$ cat src/rtl/template_pkg.sv
// template_pkg: shared constants, line/window sum structs and the window width helper.
// Defaults describe 8-bit pixels on 64-pixel lines; modules re-derive their own widths.
package template_pkg;
    localparam int PIXEL_SIZE = 8;
    localparam int LINE_SIZE = 64;
    localparam int NUM_TEMPLATES = 10;
    localparam int DEF_WINDOW_LINES = 8;
    // Sum of I^2 over one line needs twice the pixel width plus the line-length growth.
    localparam int LINE_W = 2 * PIXEL_SIZE + $clog2(LINE_SIZE);

    function automatic int win_w(input int line_w, input int lines);
        return line_w + $clog2(lines + 1);
    endfunction

    localparam int WIN_W = win_w(LINE_W, DEF_WINDOW_LINES);

    typedef struct packed {
        logic [LINE_W-1:0]                    sq;
        logic [LINE_W-1:0]                    s;
        logic [NUM_TEMPLATES-1:0][LINE_W-1:0] txi;
    } line_sums_t;

    typedef struct packed {
        logic [WIN_W-1:0]                    sq;
        logic [WIN_W-1:0]                    s;
        logic [NUM_TEMPLATES-1:0][WIN_W-1:0] txi;
    } win_sums_t;
endpackage

$ cat src/rtl/window_history_buffer.sv
// window_history_buffer: circular store of the last DEPTH line-sum entries.
// Ports: clk/rst (async high), clr (drop history), wr_en/restart (write, restart
// makes this line entry 0), wr_data; oldest = entry about to be overwritten,
// full = history currently holds DEPTH lines, full_next = it will after this edge.
module window_history_buffer
    import template_pkg::*;
#(
    parameter int  DEPTH   = 8,
    parameter type entry_t = line_sums_t
) (
    input  logic   clk,
    input  logic   rst,
    input  logic   clr,
    input  logic   wr_en,
    input  logic   restart,
    input  entry_t wr_data,
    output entry_t oldest,
    output logic   full,
    output logic   full_next
);
    localparam int PTR_W = DEPTH > 1 ? $clog2(DEPTH) : 1;
    localparam int CNT_W = $clog2(DEPTH + 1);
    localparam logic [PTR_W-1:0] LAST = PTR_W'(DEPTH - 1);
    localparam logic [CNT_W-1:0] FULL = CNT_W'(DEPTH);

    logic [PTR_W-1:0] wr_ptr_q, wr_ptr_d, wr_addr;
    logic [CNT_W-1:0] fill_q, fill_d;
    entry_t           mem_q [DEPTH];

    always_comb begin
        wr_addr  = (wr_en && restart) ? '0 : wr_ptr_q;
        wr_ptr_d = wr_ptr_q;
        fill_d   = fill_q;
        if (clr) begin
            wr_ptr_d = '0;
            fill_d   = '0;
        end else if (wr_en) begin
            wr_ptr_d = (wr_addr == LAST) ? '0 : wr_addr + 1'b1;
            fill_d   = restart ? CNT_W'(1) : (fill_q == FULL ? FULL : fill_q + 1'b1);
        end
    end

    assign full      = fill_q == FULL;
    assign full_next = fill_d == FULL;
    assign oldest    = mem_q[wr_ptr_q];

    always_ff @(posedge clk or posedge rst) begin
        if (rst) begin
            wr_ptr_q <= '0;
            fill_q   <= '0;
        end else begin
            wr_ptr_q <= wr_ptr_d;
            fill_q   <= fill_d;
        end
    end

    // History contents need no reset: the fill count masks stale entries.
    always_ff @(posedge clk) begin
        if (wr_en) mem_q[wr_addr] <= wr_data;
    end
endmodule

$ cat src/rtl/template_window_accumulator.sv
// template_window_accumulator: vertical sliding-window sums of per-line I^2, I and T*I.
// Ports: CLK/RST (async high); frame_start/in_valid/in_ready with the line sums in;
// out_valid/out_ready with the window sums and out_row (top line of window) out.
module template_window_accumulator #(
    parameter int  NUM_TEMPLATES = 10,
    parameter int  LINE_SUM_W    = 22,
    parameter int  WINDOW_LINES  = 8,
    parameter int  ROW_W         = 12,
    localparam int WIN_SUM_W     = template_pkg::win_w(LINE_SUM_W, WINDOW_LINES)
) (
    input  logic                                    CLK,
    input  logic                                    RST,
    input  logic                                    frame_start,
    input  logic                                    in_valid,
    output logic                                    in_ready,
    input  logic [LINE_SUM_W-1:0]                   I_square_line_sum,
    input  logic [LINE_SUM_W-1:0]                   I_line_sum,
    input  logic [NUM_TEMPLATES-1:0][LINE_SUM_W-1:0] T_x_I_line_sums,
    output logic                                    out_valid,
    input  logic                                    out_ready,
    output logic [WIN_SUM_W-1:0]                    I_square_win_sum,
    output logic [WIN_SUM_W-1:0]                    I_win_sum,
    output logic [NUM_TEMPLATES-1:0][WIN_SUM_W-1:0] T_x_I_win_sums,
    output logic [ROW_W-1:0]                        out_row
);
    typedef struct packed {
        logic [LINE_SUM_W-1:0]                    sq;
        logic [LINE_SUM_W-1:0]                    s;
        logic [NUM_TEMPLATES-1:0][LINE_SUM_W-1:0] txi;
    } line_t;

    typedef struct packed {
        logic [WIN_SUM_W-1:0]                    sq;
        logic [WIN_SUM_W-1:0]                    s;
        logic [NUM_TEMPLATES-1:0][WIN_SUM_W-1:0] txi;
    } win_t;

    // The oldest line is always contained in acc, so the result never underflows.
    function automatic logic [WIN_SUM_W-1:0] roll(input logic [WIN_SUM_W-1:0] acc,
                                                  input logic [LINE_SUM_W-1:0] add,
                                                  input logic [LINE_SUM_W-1:0] sub);
        return acc + WIN_SUM_W'(add) - WIN_SUM_W'(sub);
    endfunction

    line_t            new_line, oldest, old;
    win_t             base, sums_q, sums_d, out_q, out_d;
    logic             accept, restart, clr, load, full, full_next;
    logic             out_valid_q, out_valid_d;
    logic [ROW_W-1:0] row_q, row_d, out_row_q, out_row_d;

    assign in_ready = !out_valid_q || out_ready;
    assign accept   = in_valid && in_ready;
    assign restart  = accept && frame_start;
    assign clr      = frame_start && !in_valid;
    assign load     = accept && full_next;
    assign new_line = '{sq: I_square_line_sum, s: I_line_sum, txi: T_x_I_line_sums};

    window_history_buffer #(
        .DEPTH   (WINDOW_LINES),
        .entry_t (line_t)
    ) u_hist (
        .clk       (CLK),
        .rst       (RST),
        .clr       (clr),
        .wr_en     (accept),
        .restart   (restart),
        .wr_data   (new_line),
        .oldest    (oldest),
        .full      (full),
        .full_next (full_next)
    );

    always_comb begin
        // A restarting line behaves as if accumulated onto cleared state.
        base   = restart ? '0 : sums_q;
        old    = (full && !restart) ? oldest : '0;
        sums_d = sums_q;
        if (clr) begin
            sums_d = '0;
        end else if (accept) begin
            sums_d.sq = roll(base.sq, new_line.sq, old.sq);
            sums_d.s  = roll(base.s, new_line.s, old.s);
            for (int t = 0; t < NUM_TEMPLATES; t++)
                sums_d.txi[t] = roll(base.txi[t], new_line.txi[t], old.txi[t]);
        end
        row_d       = (clr || restart) ? '0 : row_q;
        out_row_d   = load ? row_d : out_row_q;
        row_d       = load ? row_d + 1'b1 : row_d;
        out_d       = load ? sums_d : out_q;
        out_valid_d = load || (!(clr || restart) && out_valid_q && !out_ready);
    end

    always_ff @(posedge CLK or posedge RST) begin
        if (RST) begin
            sums_q      <= '0;
            out_q       <= '0;
            row_q       <= '0;
            out_row_q   <= '0;
            out_valid_q <= 1'b0;
        end else begin
            sums_q      <= sums_d;
            out_q       <= out_d;
            row_q       <= row_d;
            out_row_q   <= out_row_d;
            out_valid_q <= out_valid_d;
        end
    end

    assign out_valid        = out_valid_q;
    assign I_square_win_sum = out_q.sq;
    assign I_win_sum        = out_q.s;
    assign T_x_I_win_sums   = out_q.txi;
    assign out_row          = out_row_q;
endmodule

$ cat config.mk
export PLATFORM = asap7
export DESIGN_NAME = template_window_accumulator
export DESIGN_NICKNAME = d
export VERILOG_FILES = /design/src/rtl/template_pkg.sv /design/src/rtl/window_history_buffer.sv /design/src/rtl/template_window_accumulator.sv
export SDC_FILE = /design/constraint.sdc
export NUM_CORES = 2
export LEC_CHECK = 0
export BUFFER_PORTS_ARGS = -buffer_cell BUFx2_ASAP7_75t_R
export CAP_MARGIN = 0
export CORE_MARGIN = 1.5
export CORE_UTILIZATION = 56
export CORNER = BC
export DETAILED_ROUTE_END_ITERATION = 16
export PLACE_DENSITY = 0.84
export SLEW_MARGIN = 20
export SYNTH_ARGS = -nofsm -noshare
export SYNTH_HDL_FRONTEND = slang
export SYNTH_SLANG_ARGS = --single-unit
$ cat constraint.sdc
# times in ps, capacitances in fF
create_clock -name CLK -period 1440 [get_ports CLK]
set_clock_uncertainty 10 [all_clocks]
set_input_delay 288 -clock CLK [delete_from_list [all_inputs] [get_ports CLK]]
set_output_delay 288 -clock CLK [all_outputs]
set_load 1 [all_outputs]
$ cat asap7_excerpts/config.mk
# Excerpt of asap7/config.mk
# A value set with ?= is a default, which the design's own settings replace.
export DONT_USE_CELLS          = *x1p*_ASAP7* *xp*_ASAP7*
export DONT_USE_CELLS          += SDF* ICG*
export MIN_ROUTING_LAYER       ?= M2
export MIN_CLK_ROUTING_LAYER   ?= M4
export MAX_ROUTING_LAYER       ?= M7
$ cat asap7_excerpts/tech.lef
# Excerpt of asap7/lef/asap7_tech_1x_201209.lef
LAYER M2
  TYPE ROUTING ;
  DIRECTION HORIZONTAL ;
  WIDTH 0.018 ;
  PITCH 0.045 0.036 ;
END M2
LAYER M3
  TYPE ROUTING ;
  DIRECTION VERTICAL ;
  PITCH 0.036 ;
  WIDTH 0.018 ;
END M3
LAYER M4
  TYPE ROUTING ;
  DIRECTION HORIZONTAL ;
  PITCH 0.048 ;
  WIDTH 0.024 ;
END M4
LAYER M5
  TYPE ROUTING ;
  DIRECTION VERTICAL ;
  PITCH 0.048 ;
  WIDTH 0.024 ;
END M5
LAYER M6
  TYPE ROUTING ;
  DIRECTION HORIZONTAL ;
  PITCH 0.064 ;
  WIDTH 0.032 ;
END M6
LAYER M7
  TYPE ROUTING ;
  DIRECTION VERTICAL ;
  PITCH 0.064 ;
  WIDTH 0.032 ;
  TYPE ROUTING ;
  DIRECTION VERTICAL ;
END M7
# Excerpt of asap7/lef/asap7sc7p5t_28_R_1x_220121a.lef
SITE asap7sc7p5t
  CLASS CORE ;
  SIZE 0.054 BY 0.270 ;
END asap7sc7p5t
$ cat asap7_excerpts/setRC.tcl
# Excerpt of asap7/setRC.tcl
# kohm/um and fF/um, for estimates until the routed wires are extracted.
set_layer_rc -layer M2 -resistance 4.62311E-02 -capacitance 1.84542E-01
set_layer_rc -layer M3 -resistance 3.63251E-02 -capacitance 1.53955E-01
set_layer_rc -layer M4 -resistance 2.03083E-02 -capacitance 1.89434E-01
set_layer_rc -layer M5 -resistance 1.93005E-02 -capacitance 1.71593E-01
set_layer_rc -layer M6 -resistance 1.18619E-02 -capacitance 1.76146E-01
set_layer_rc -layer M7 -resistance 1.25311E-02 -capacitance 1.47030E-01
set_wire_rc -signal -resistance 3.23151E-02 -capacitance 1.73323E-01
set_wire_rc -clock -resistance 5.13971E-02 -capacitance 1.44549E-01
$ cat asap7_excerpts/cells.lib
/* An excerpt, not the whole library; the values are those that the flow read. Cells: for some kinds
   of gate, the type with the most total area after synthesis. It also covers part of the worst
   setup path after layout. Some of that path's arcs have their delay table, in full. Where several
   tables fit an arc's edges, the slowest sets its delay; tables that set no delay on this path are
   left out. The other tables are samples, cut to their first index points. Units and nominal
   conditions, the same in each file, are given once. Other cells, attributes and tables are
   omitted. */
/* asap7/lib/NLDM/asap7sc7p5t_AO_RVT_FF_nldm_211120.lib.gz */
library (asap7sc7p5t_AO_RVT_FF_nldm_211120) {
  delay_model : table_lookup;
  capacitive_load_unit (1,ff);
  leakage_power_unit : "1pW";
  time_unit : "1ps";
  voltage_unit : "1V";
  input_threshold_pct_fall : 50;
  input_threshold_pct_rise : 50;
  nom_temperature : 0;
  nom_voltage : 0.77;
  output_threshold_pct_fall : 50;
  output_threshold_pct_rise : 50;
  slew_lower_threshold_pct_fall : 10;
  slew_lower_threshold_pct_rise : 10;
  slew_upper_threshold_pct_fall : 90;
  slew_upper_threshold_pct_rise : 90;
  operating_conditions (PVT_0P77V_0C) {
    process : 1;
    temperature : 0;
    voltage : 0.77;
  }
  lu_table_template (delay_template_7x7_x1) {
    variable_1 : input_net_transition;
    variable_2 : total_output_net_capacitance;
  }
  cell (AO21x1_ASAP7_75t_R) {
    area : 0.08748;
    leakage_power () {
      value : 82.0151;
    }
    pin (Y) {
      direction : output;
      function : "(A1 * A2) + (B)";
    }
    pin (A1) {
      direction : input;
      capacitance : 0.620008;
    }
    pin (A2) {
      direction : input;
      capacitance : 0.634173;
    }
    pin (B) {
      direction : input;
      capacitance : 0.634463;
    }
  }
  cell (AOI221x1_ASAP7_75t_R) {
    area : 0.20412;
    pin (Y) {
      direction : output;
      function : "(!A1 * !B1 * !C) + (!A1 * !B2 * !C) + (!A2 * !B1 * !C) + (!A2 * !B2 * !C)";
      timing () {
        related_pin : "B2";
        timing_sense : negative_unate;
        timing_type : combinational;
        when : "(A1 * !A2 * B1 * !C)";
        cell_fall (delay_template_7x7_x1) {
          index_1 ("5, 10, 20, 40, 80, 160, 320");
          index_2 ("0.72, 1.44, 2.88, 5.76, 11.52, 23.04, 46.08");
          values ( \
            "10.1377, 13.1597, 19.0259, 30.5606, 53.5401, 99.431, 191.184", \
            "11.0335, 14.0732, 19.9878, 31.5429, 54.5359, 100.444, 192.205", \
            "12.6798, 15.9375, 21.9005, 33.4932, 56.5512, 102.478, 194.225", \
            "15.3189, 18.9991, 25.5331, 37.5434, 60.5905, 106.461, 198.13", \
            "19.2715, 23.6714, 31.2558, 44.7553, 68.7862, 114.741, 206.372", \
            "24.8044, 30.3121, 39.6636, 55.7389, 82.885, 130.779, 222.431", \
            "32.4471, 39.3486, 51.4056, 71.581, 104.364, 158.661, 255.282" \
          );
        }
      }
    }
    pin (A1) {
      direction : input;
      capacitance : 0.975663;
    }
    pin (A2) {
      direction : input;
      capacitance : 0.929709;
    }
    pin (B1) {
      direction : input;
      capacitance : 0.978058;
    }
    pin (B2) {
      direction : input;
      capacitance : 0.937198;
    }
    pin (C) {
      direction : input;
      capacitance : 0.953341;
    }
  }
}
/* asap7/lib/NLDM/asap7sc7p5t_SIMPLE_RVT_FF_nldm_211120.lib.gz */
library (asap7sc7p5t_SIMPLE_RVT_FF_nldm_250407) {
  lu_table_template (delay_template_7x7) {
    variable_1 : input_net_transition;
    variable_2 : total_output_net_capacitance;
  }
  cell (AND3x1_ASAP7_75t_R) {
    area : 0.08748;
    pin (Y) {
      direction : output;
      function : "(A * B * C)";
      timing () {
        related_pin : "A";
        timing_sense : positive_unate;
        timing_type : combinational;
        cell_rise (delay_template_7x7) {
          index_1 ("5, 10, 20, 40, 80, 160, 320");
          index_2 ("0.72, 1.44, 2.88, 5.76, 11.52, 23.04, 46.08");
          values ( \
            "16.0344, 18.6404, 23.0903, 31.0843, 46.3355, 76.5464, 136.823", \
            "17.3127, 19.9042, 24.3472, 32.3537, 47.6155, 77.8285, 138.107", \
            "19.8466, 22.4517, 26.9087, 34.9106, 50.1874, 80.3965, 140.697", \
            "23.2598, 25.891, 30.4629, 38.6268, 53.9673, 84.1819, 144.492", \
            "28.0943, 30.7526, 35.2763, 43.4149, 58.9087, 89.3045, 149.595", \
            "34.8629, 37.6854, 42.2992, 50.426, 65.7889, 96.2693, 156.899", \
            "44.3464, 47.5245, 52.4611, 60.7998, 76.2058, 106.644, 167.15" \
          );
        }
      }
    }
    pin (A) {
      direction : input;
      capacitance : 0.653322;
    }
    pin (B) {
      direction : input;
      capacitance : 0.612447;
    }
    pin (C) {
      direction : input;
      capacitance : 0.645417;
    }
  }
  cell (NOR2x1_ASAP7_75t_R) {
    area : 0.08748;
    cell_leakage_power : 45.8729;
    leakage_power () {
      value : 45.8729;
    }
    pin (Y) {
      direction : output;
      function : "(!A * !B)";
    }
    pin (A) {
      direction : input;
      capacitance : 1.08944;
    }
    pin (B) {
      direction : input;
      capacitance : 1.10419;
    }
  }
}
/* asap7/lib/NLDM/asap7sc7p5t_SEQ_RVT_FF_nldm_220123.lib */
library (asap7sc7p5t_SEQ_RVT_FF_nldm_220123) {
  power_lut_template (passive_power_template_7x1) {
    variable_1 : input_transition_time;
  }
  cell (DFFHQNx1_ASAP7_75t_R) {
    area : 0.2916;
    leakage_power () {
      value : 150.698;
    }
    pin (QN) {
      direction : output;
      function : "IQN";
    }
    pin (CLK) {
      direction : input;
      capacitance : 0.52201;
      internal_power () {
        when : "(!D * !QN)";
        fall_power (passive_power_template_7x1) {
          index_1 ("5, 10, 20");
          values ( \
            "0.729938, 0.724046, 0.718802" \
          );
        }
      }
    }
    pin (D) {
      direction : input;
      capacitance : 0.62135;
    }
    ff (IQN,IQNN) {
      clocked_on : "CLK";
      next_state : "!D";
    }
  }
}
# ---- Word-level counts from Yosys, hierarchy flattened
# Memories as Yosys holds them, arrays and structs flattened.
# Index checks and enable logic that the tools add are counted.
dict set report word_totals {
  out_inout_bits 326
  word_cells 93
  ff_bits 656
  n_memories 1
  input_bits 269
  mem_bits_rw 2112
}
dict set report op_classes {
  add_sub_neg 27
  eq_ne 3
  reduce_logical 17
  mux 16
}
# name depth width read_ports rd_clocked_by_memory_dff write_ports line
set mem_list {}
lappend mem_list {u_hist.mem_q 8 264 1 0 1 window_history_buffer.sv:28} ;# entry_t mem_q [DEPTH];
# operator count
set op_table {}
lappend op_table {{2-to-1 mux 312 bit} 3}
lappend op_table {{adder 26 x 22 -> 26 bit} 12}
lappend op_table {{subtractor 26 x 22 -> 26 bit} 12}
lappend op_table {{2-to-1 mux 264 bit} 1}
lappend op_table {{2-to-1 mux 12 bit} 2}
lappend op_table {{2-to-1 mux 4 bit} 4}
lappend op_table {{adder 12 x 1 -> 12 bit (second input constant)} 1}
lappend op_table {{2-to-1 mux 3 bit} 4}
lappend op_table {{equality test 4 bit (second input constant)} 2}
lappend op_table {{logical AND 1 bit} 8}
lappend op_table {{zero test 1 bit} 5}
lappend op_table {{adder 4 x 1 -> 4 bit (second input constant)} 1}
lappend op_table {{adder 3 x 1 -> 3 bit (second input constant)} 1}
lappend op_table {{equality test 3 bit (second input constant)} 1}
lappend op_table {{logical OR 1 bit} 3}
lappend op_table {{2-to-1 mux 1 bit} 2}
lappend op_table {{nonzero test 2 bit} 1}

# ---- Logic depth before layout (Yosys ltp)
dict set report logic_depth {
  ltp_word 10
  mapped_depth 25
  ltp_nobuf 19
}

# ---- Modules after synthesis
# Synthesis repeated with hierarchy kept, for this count alone.
dict set report hier_totals {
  cells_unflattened 16831
  hier_area_um2 2183.778
}
# mod n_inst seq_area_each_um2 area_per_inst_um2 cells_each
set modules_own_cells {}
lappend modules_own_cells {window_history_buffer 1 618.513 1392.419 10977}
lappend modules_own_cells {template_window_accumulator 1 246.023 791.359 5854}

# ---- Worst setup path before layout
# Ideal clock, no wire load.
dict set report synth_path {
  path_kind {input port to flip-flop}
  from {input port frame_start}
  to {register out_q (netlist bit I_win_sum[24])}
  path_stages 24
  path_buffers 9
  required_ps 1424.6
  arrival_time_ps 904.4
  setup_slack_ps 520.2
  setup_time_ps 5.4
  path_cell_list {OA211x2 > BUFx2 > BUFx2 > BUFx2 > BUFx2 > BUFx2 > BUFx2 > BUFx2 > BUFx2 > NOR2x1 > FAx1 > INVx1 > FAx1 > MAJx2 > AO32x1 > OA221x2 > OA211x2 > OA21x2 > OA211x2 > OR4x1 > OA211x2 > OA211x2 > BUFx2 > AO21x1}
}
# item line
set synth_lines {}
lappend synth_lines {{start: declaration} template_window_accumulator.sv:13} ;# input logic frame_start,
lappend synth_lines {{end signal: assignment} template_window_accumulator.sv:102} ;# out_q <= out_d;
lappend synth_lines {{end: declaration} template_window_accumulator.sv:46} ;# win_t base, sums_q, sums_d, out_q, out_d;

# ---- Worst setup path after layout
dict set report layout_path {
  from {input port in_valid}
  to {register out_q (netlist bit T_x_I_win_sums[103])}
}
dict set report layout_via {
  elab_chain_len 8
  word_cells_on_any_way 17
  classes_between {add/sub: 2; eq/ne: 1; mux: 7; reduce/logical: 7}
}
# item line
set layout_rtl {}
lappend layout_rtl {{start: declaration} template_window_accumulator.sv:14} ;# input logic in_valid,
lappend layout_rtl {{branches (longest 8 deep; another with adder 26 x 22 -> 26 bit)} --}
# Several ways; the timed one is not identified.
# A chain may end at the register's enable or synchronous reset.

# ---- Cells and area after synthesis, for the excerpt's cell types
# cell_type count area_um2
set synth_cell_usage {}
lappend synth_cell_usage {DFFHQNx1 2112 615.859}
lappend synth_cell_usage {AO21x1 3334 291.658}
lappend synth_cell_usage {NOR2x1 2423 211.964}
lappend synth_cell_usage {AND3x1 114 9.973}
lappend synth_cell_usage {AOI221x1 8 1.633}
lappend synth_cell_usage {{types not in the excerpt (38)} 8380 1018.588}
lappend synth_cell_usage {{all cells} 16371 2149.675}

# ---- Cell delays on the worst setup path of the routed design
# Loads are pin plus wire capacitance. Wire resistance can move a delay away from a plain table lookup.
dict set report layout_path_start {
  path_kind {input port to flip-flop}
  port_arrival_ps 288.0
}
# cell_type arc edges input_wire_delay_ps input_transition_ps output_load_fF arc_delay_ps out_arrival_ps
set layout_arcs {}
lappend layout_arcs {BUFx2 {A to Y} {fall to fall} 0.1 0.2 38.17 35.1 323.2}
lappend layout_arcs {OA211x2 {B to Y} {fall to fall} 18.2 125.6 29.58 89.4 430.9}
lappend layout_arcs {OR5x2 {E to Y} {fall to fall} 4.7 91.7 33.53 83.3 518.9}
lappend layout_arcs {BUFx6f {A to Y} {fall to fall} 3.8 108.6 60.94 35.2 557.9}
lappend layout_arcs {OR3x1 {A to Y} {fall to fall} 54.5 175.2 1.83 48.8 661.3}
lappend layout_arcs {FAx1 {CI to SN} {fall to fall} 0.2 17.3 7.02 106.0 767.5}
lappend layout_arcs {XOR2x2 {B to Y} {fall to rise} 0.6 140.2 2.74 48.7 816.9}
lappend layout_arcs {AND2x2 {B to Y} {rise to rise} 0.1 14.9 1.96 18.2 835.1}
lappend layout_arcs {AND3x1 {A to Y} {rise to rise} 0.1 10.1 2.21 22.2 857.5}
lappend layout_arcs {AOI221x1 {B2 to Y} {rise to fall} 0.2 18.1 0.54 11.6 869.2}
lappend layout_arcs {OA211x2 {C to Y} {fall to fall} 0.0 19.8 2.52 34.0 903.2}
lappend layout_arcs {OAI21x1 {A1 to Y} {fall to rise} 0.2 14.0 1.94 13.5 916.9}
lappend layout_arcs {AO221x1 {B2 to Y} {rise to rise} 0.2 18.1 3.68 28.2 945.3}
lappend layout_arcs {NAND2x1 {A to Y} {rise to fall} 0.6 27.3 3.89 15.8 961.7}
lappend layout_arcs {OA211x2 {C to Y} {fall to fall} 0.5 23.1 0.67 31.5 993.7}
lappend layout_arcs {OR5x1 {A to Y} {fall to fall} 0.0 9.4 1.34 28.4 1022.2}
lappend layout_arcs {AO21x1 {A2 to Y} {fall to fall} 0.0 14.7 0.66 15.9 1038.1}
dict set report layout_capture {
  arrival_time_ps 1038.2
  required_ps 1521.7
  setup_slack_ps 483.5
}

==> results.json <==
{
  "relSlewSlack_pct": 0.008257,
  "place_hpwl_mm": 32.89,
  "comb_power_share_pct": 44.0,
  "synth.cell_area_sq_um": 2150,
  "finish.net_count": 17285,
  "htree_num_levels": 4,
  "dr_wl_m4_mm": 7.632,
  "design.die.area_sq_um": 4219,
  "pin_count_of_the_biggest_net_entering_global_routing": 124,
  "drt-wirelength-per-cell_um": 2.913,
  "m3_wirelength_mm": 24.51,
  "cts_hold_buffers": 0,
  "clock_network_power_share_pct": 18.9,
  "worst_path_class_setup": "input port to flop",
  "routed_wl_mm": 51.15,
  "cts.path.max_buffers": 4,
  "switching_fraction_pct": 31.89,
  "timing.hold.worst.class": "flop to flop",
  "tritoncts_num_sinks": 2768,
  "final-hold-violation-count": 0,
  "synth_compound_area_share_pct": 22.67,
  "syn_to_final_growth_pct": 5.141,
  "detail_route.iter0.violations": 3848,
  "timing.critical_path.from": "in_valid",
  "main_combinational_cell_family_by_area_after_synthesis": "simple AND/OR/NAND/NOR gates",
  "synth_flop_cell": "DFFHQNx1",
  "power_report.internal_total_w": 0.009595,
  "grt_setup_unrepaired": "false",
  "fin_setup_tns_ps": 0,
  "vias_per_instance": 8.414,
  "initial_utilization_pct": 56.13,
  "numPortBuffers": 594,
  "period_needed_ps": 956.5,
  "overflow": 0,
  "insertedDiodeCount": 0,
  "timing.critical_path.from_type": "input port",
  "vias": 147750,
  "number_of_instances_in_the_synthesized_netlist": 16371,
  "die-width_um": 64.96,
  "share_of_the_cycle_needed_by_the_critical_path_after_routing_pct": 66.42,
  "syn_avg_cell_area_sq_um": 0.1313,
  "clock_slew_at_reported_path_ffs_ps": 14,
  "die_h_um": 64.96,
  "power.density_cell_area_nw_per_um2": 6234,
  "netSwitchingPower_w": 0.004494,
  "drc_errors": 0,
  "outcome": "complete, no violations",
  "async_reset_ff_share_pct": 23.70,
  "ant_nets": 0,
  "post_synth_and_or_nand_nor_area_fraction_pct": 23.52,
  "setup_failing_eps_final": 0,
  "vias_in_the_first_global_route": 130504,
  "cts.root.buffer_cell": "BUFx16f",
  "drive_gt1_share_pct": 29.80,
  "crit_path_end_kind": "flop",
  "design_power_total_w": 0.01409,
  "critical_path.max_fanout": 55,
  "cts_setup_buffers": 0,
  "number_of_buffers_created_by_cts": 148,
  "max_cap_violations": 0,
  "insertion_delay_ps": 106,
  "global_router_s_overall_resource_usage_pct": 14.05,
  "synth.distinct_cells": 43,
  "r2r-start": "u_hist.wr_ptr_q[0]$_DFFE_PP0P_",
  "report.final.slew_viol_count": 0,
  "synth-xor-area-share_pct": 4.216,
  "share_seq_of_total_power_pct": 37.1,
  "slew_at_the_pin_closest_to_its_max_slew_limit_ps": 320.0,
  "tritoncts": "done",
  "synth_fa_ha_area_share_pct": 4.027,
  "drt-m2-wl_mm": 17.46,
  "design.portCount": 595,
  "worst_ir_drop_vdd_uv": 2351,
  "ys.warnings.count": 1,
  "core_area_sq_um": 3830,
  "fmaxAchievable_mhz": 1045,
  "grt_pass1_wl_mm": 75.58,
  "ys_seq_elements": 2768,
  "power.leakage_nw": 1452,
  "synth_sequential_area_ratio_pct": 40.22,
  "worst_ep_arrival_time_ps": 1038,
  "rows": 229,
  "globalplace.congestion": 0.5946,
  "post_cts_resized": 0,
  "timing.hold.worst.start": "out_row[1]$_DFFE_PP0P_",
  "drt_pass1_iterations": 5,
  "worst-endpoint-required_ps": 1522
}
metrics by stage:
stage	hold slack [ps]	setup WS, ps	cells	utilization [%]	instance area (sq um)
2_1_floorplan	26.88	510.0	17026	-	2178
3_3_place_gp	27.90	404.0	17278	56.77	2174
3_5_place_dp	28.07	398.7	17279	56.77	2174
4_1_cts	28.36	516.0	17548	58.92	2256
5_1_grt	29.20	472.4	17560	59.02	2260
6_report	28.06	483.5	17560	59.02	2260
layout make-up:
class / count / area, sq um
fill: 18187 / 1569
multi-input combinational: 11793 / 1171
sequential: 2768 / 864.5
clock buffer: 212 / 74.78
timing repair buffer: 790 / 67.33
tie: 656 / 28.69
inverter: 595 / 26.20
tap: 689 / 20.09
clock inverter: 57 / 7.348
critical path, cell delays in order:
cell and delay (ps):
BUFx2 35, OA211x2 89, OR5x2 83, BUFx6f 35
OR3x1 49, FAx1 106, XOR2x2 49, AND2x2 18
AND3x1 22, AOI221x1 12, OA211x2 34, OAI21x1 13
AO221x1 28, NAND2x1 16, OA211x2 31, OR5x1 28
AO21x1 16
cells in the mapped netlist (464+ instances only):
cell | count | area share [%]
OR3x1 | 517 | 2.1
AO21x1 | 3334 | 14
DFFHQNx1 | 2112 | 29
NAND2x1 | 528 | 2.1
OA211x2 | 593 | 3.2
OA21x2 | 464 | 2.2
OR2x2 | 774 | 3.1
AND2x2 | 1250 | 5.1
INVx1 | 595 | 1.2
NOR2x1 | 2423 | 9.9
DFFASRHQNx1 | 656 | 12
BUFx2 | 1194 | 4.0
per-layer routing:
layer  global-route usage [%]  vias to the layer above  part of all wire (%)
M7                   0.006527                        -                0.0039
M6                   0.008782                        2                 0.025
M5                      2.487                       14                   3.0
M4                      3.875                      889                    15
M3                      28.63                    11060                    48
M2                      33.62                    81710                    34
M1                          -                    54075                     -
state kept, by name, summed over array words and instances (netlist names), 4 cells and up:
name	flops
u_hist.mem_q	2112
u_hist.fill_q	4
sums_q	312
T_x_I_win_sums	260
I_square_win_sum	26
out_row	12
I_win_sum	26
row_q	12
power groups by stage:
stage / Clock, W / Combinational (W) / Sequential (W)
floorplan: 0 / 0.00567 / 0.00524
global placement: 0 / 0.00607 / 0.00530
detailed placement: 0 / 0.00612 / 0.00531
CTS: 0.00266 / 0.00615 / 0.00523
global route: 0.00275 / 0.00642 / 0.00527
finish: 0.00267 / 0.00620 / 0.00523
layout by cell type (no fill, tap or decap), drive strengths merged, types with 30 or more instances in the layout:
cell type / count
FA: 264
OA21: 464
NOR2: 2423
AO32: 30
NAND2: 528
XOR2: 358
OAI22: 91
AND3: 114
BUF: 1002
OA211: 593
DFFHQN: 2112
DFFASRHQN: 656
OR3: 517
OR4: 40
TIEHI: 656
AND4: 49
AO21: 3334
INV: 644
AND2: 1250
XNOR2: 207
AO22: 36
OR2: 774
AOI21: 55
MAJ: 249
OAI21: 254
cell families after synthesis:
logic type | Yosys count
simple gates | 5738
compound gates | 4977
flops | 2768
buf+inv | 1809
xor+xnor | 565
fa+ha+maj | 513
other cells | 1
path summary, 6_finish.rpt:
check                      slack, ps  cells after the start                         endpoint
setup / recovery                 483                     17  T_x_I_win_sums[103]$_DFFE_PP0P_
hold / removal                    28                      1           out_row[1]$_DFFE_PP0P_
setup reg to reg                 610                     22  T_x_I_win_sums[103]$_DFFE_PP0P_
hold reg to reg                   28                      1           out_row[1]$_DFFE_PP0P_
max in group asynchronous        893                      6  I_square_win_sum[9]$_DFFE_PP0P_
min in group asynchronous        185                      2             sums_q[83]$_DFF_PP0_
Power figures use the tool's default switching activity.
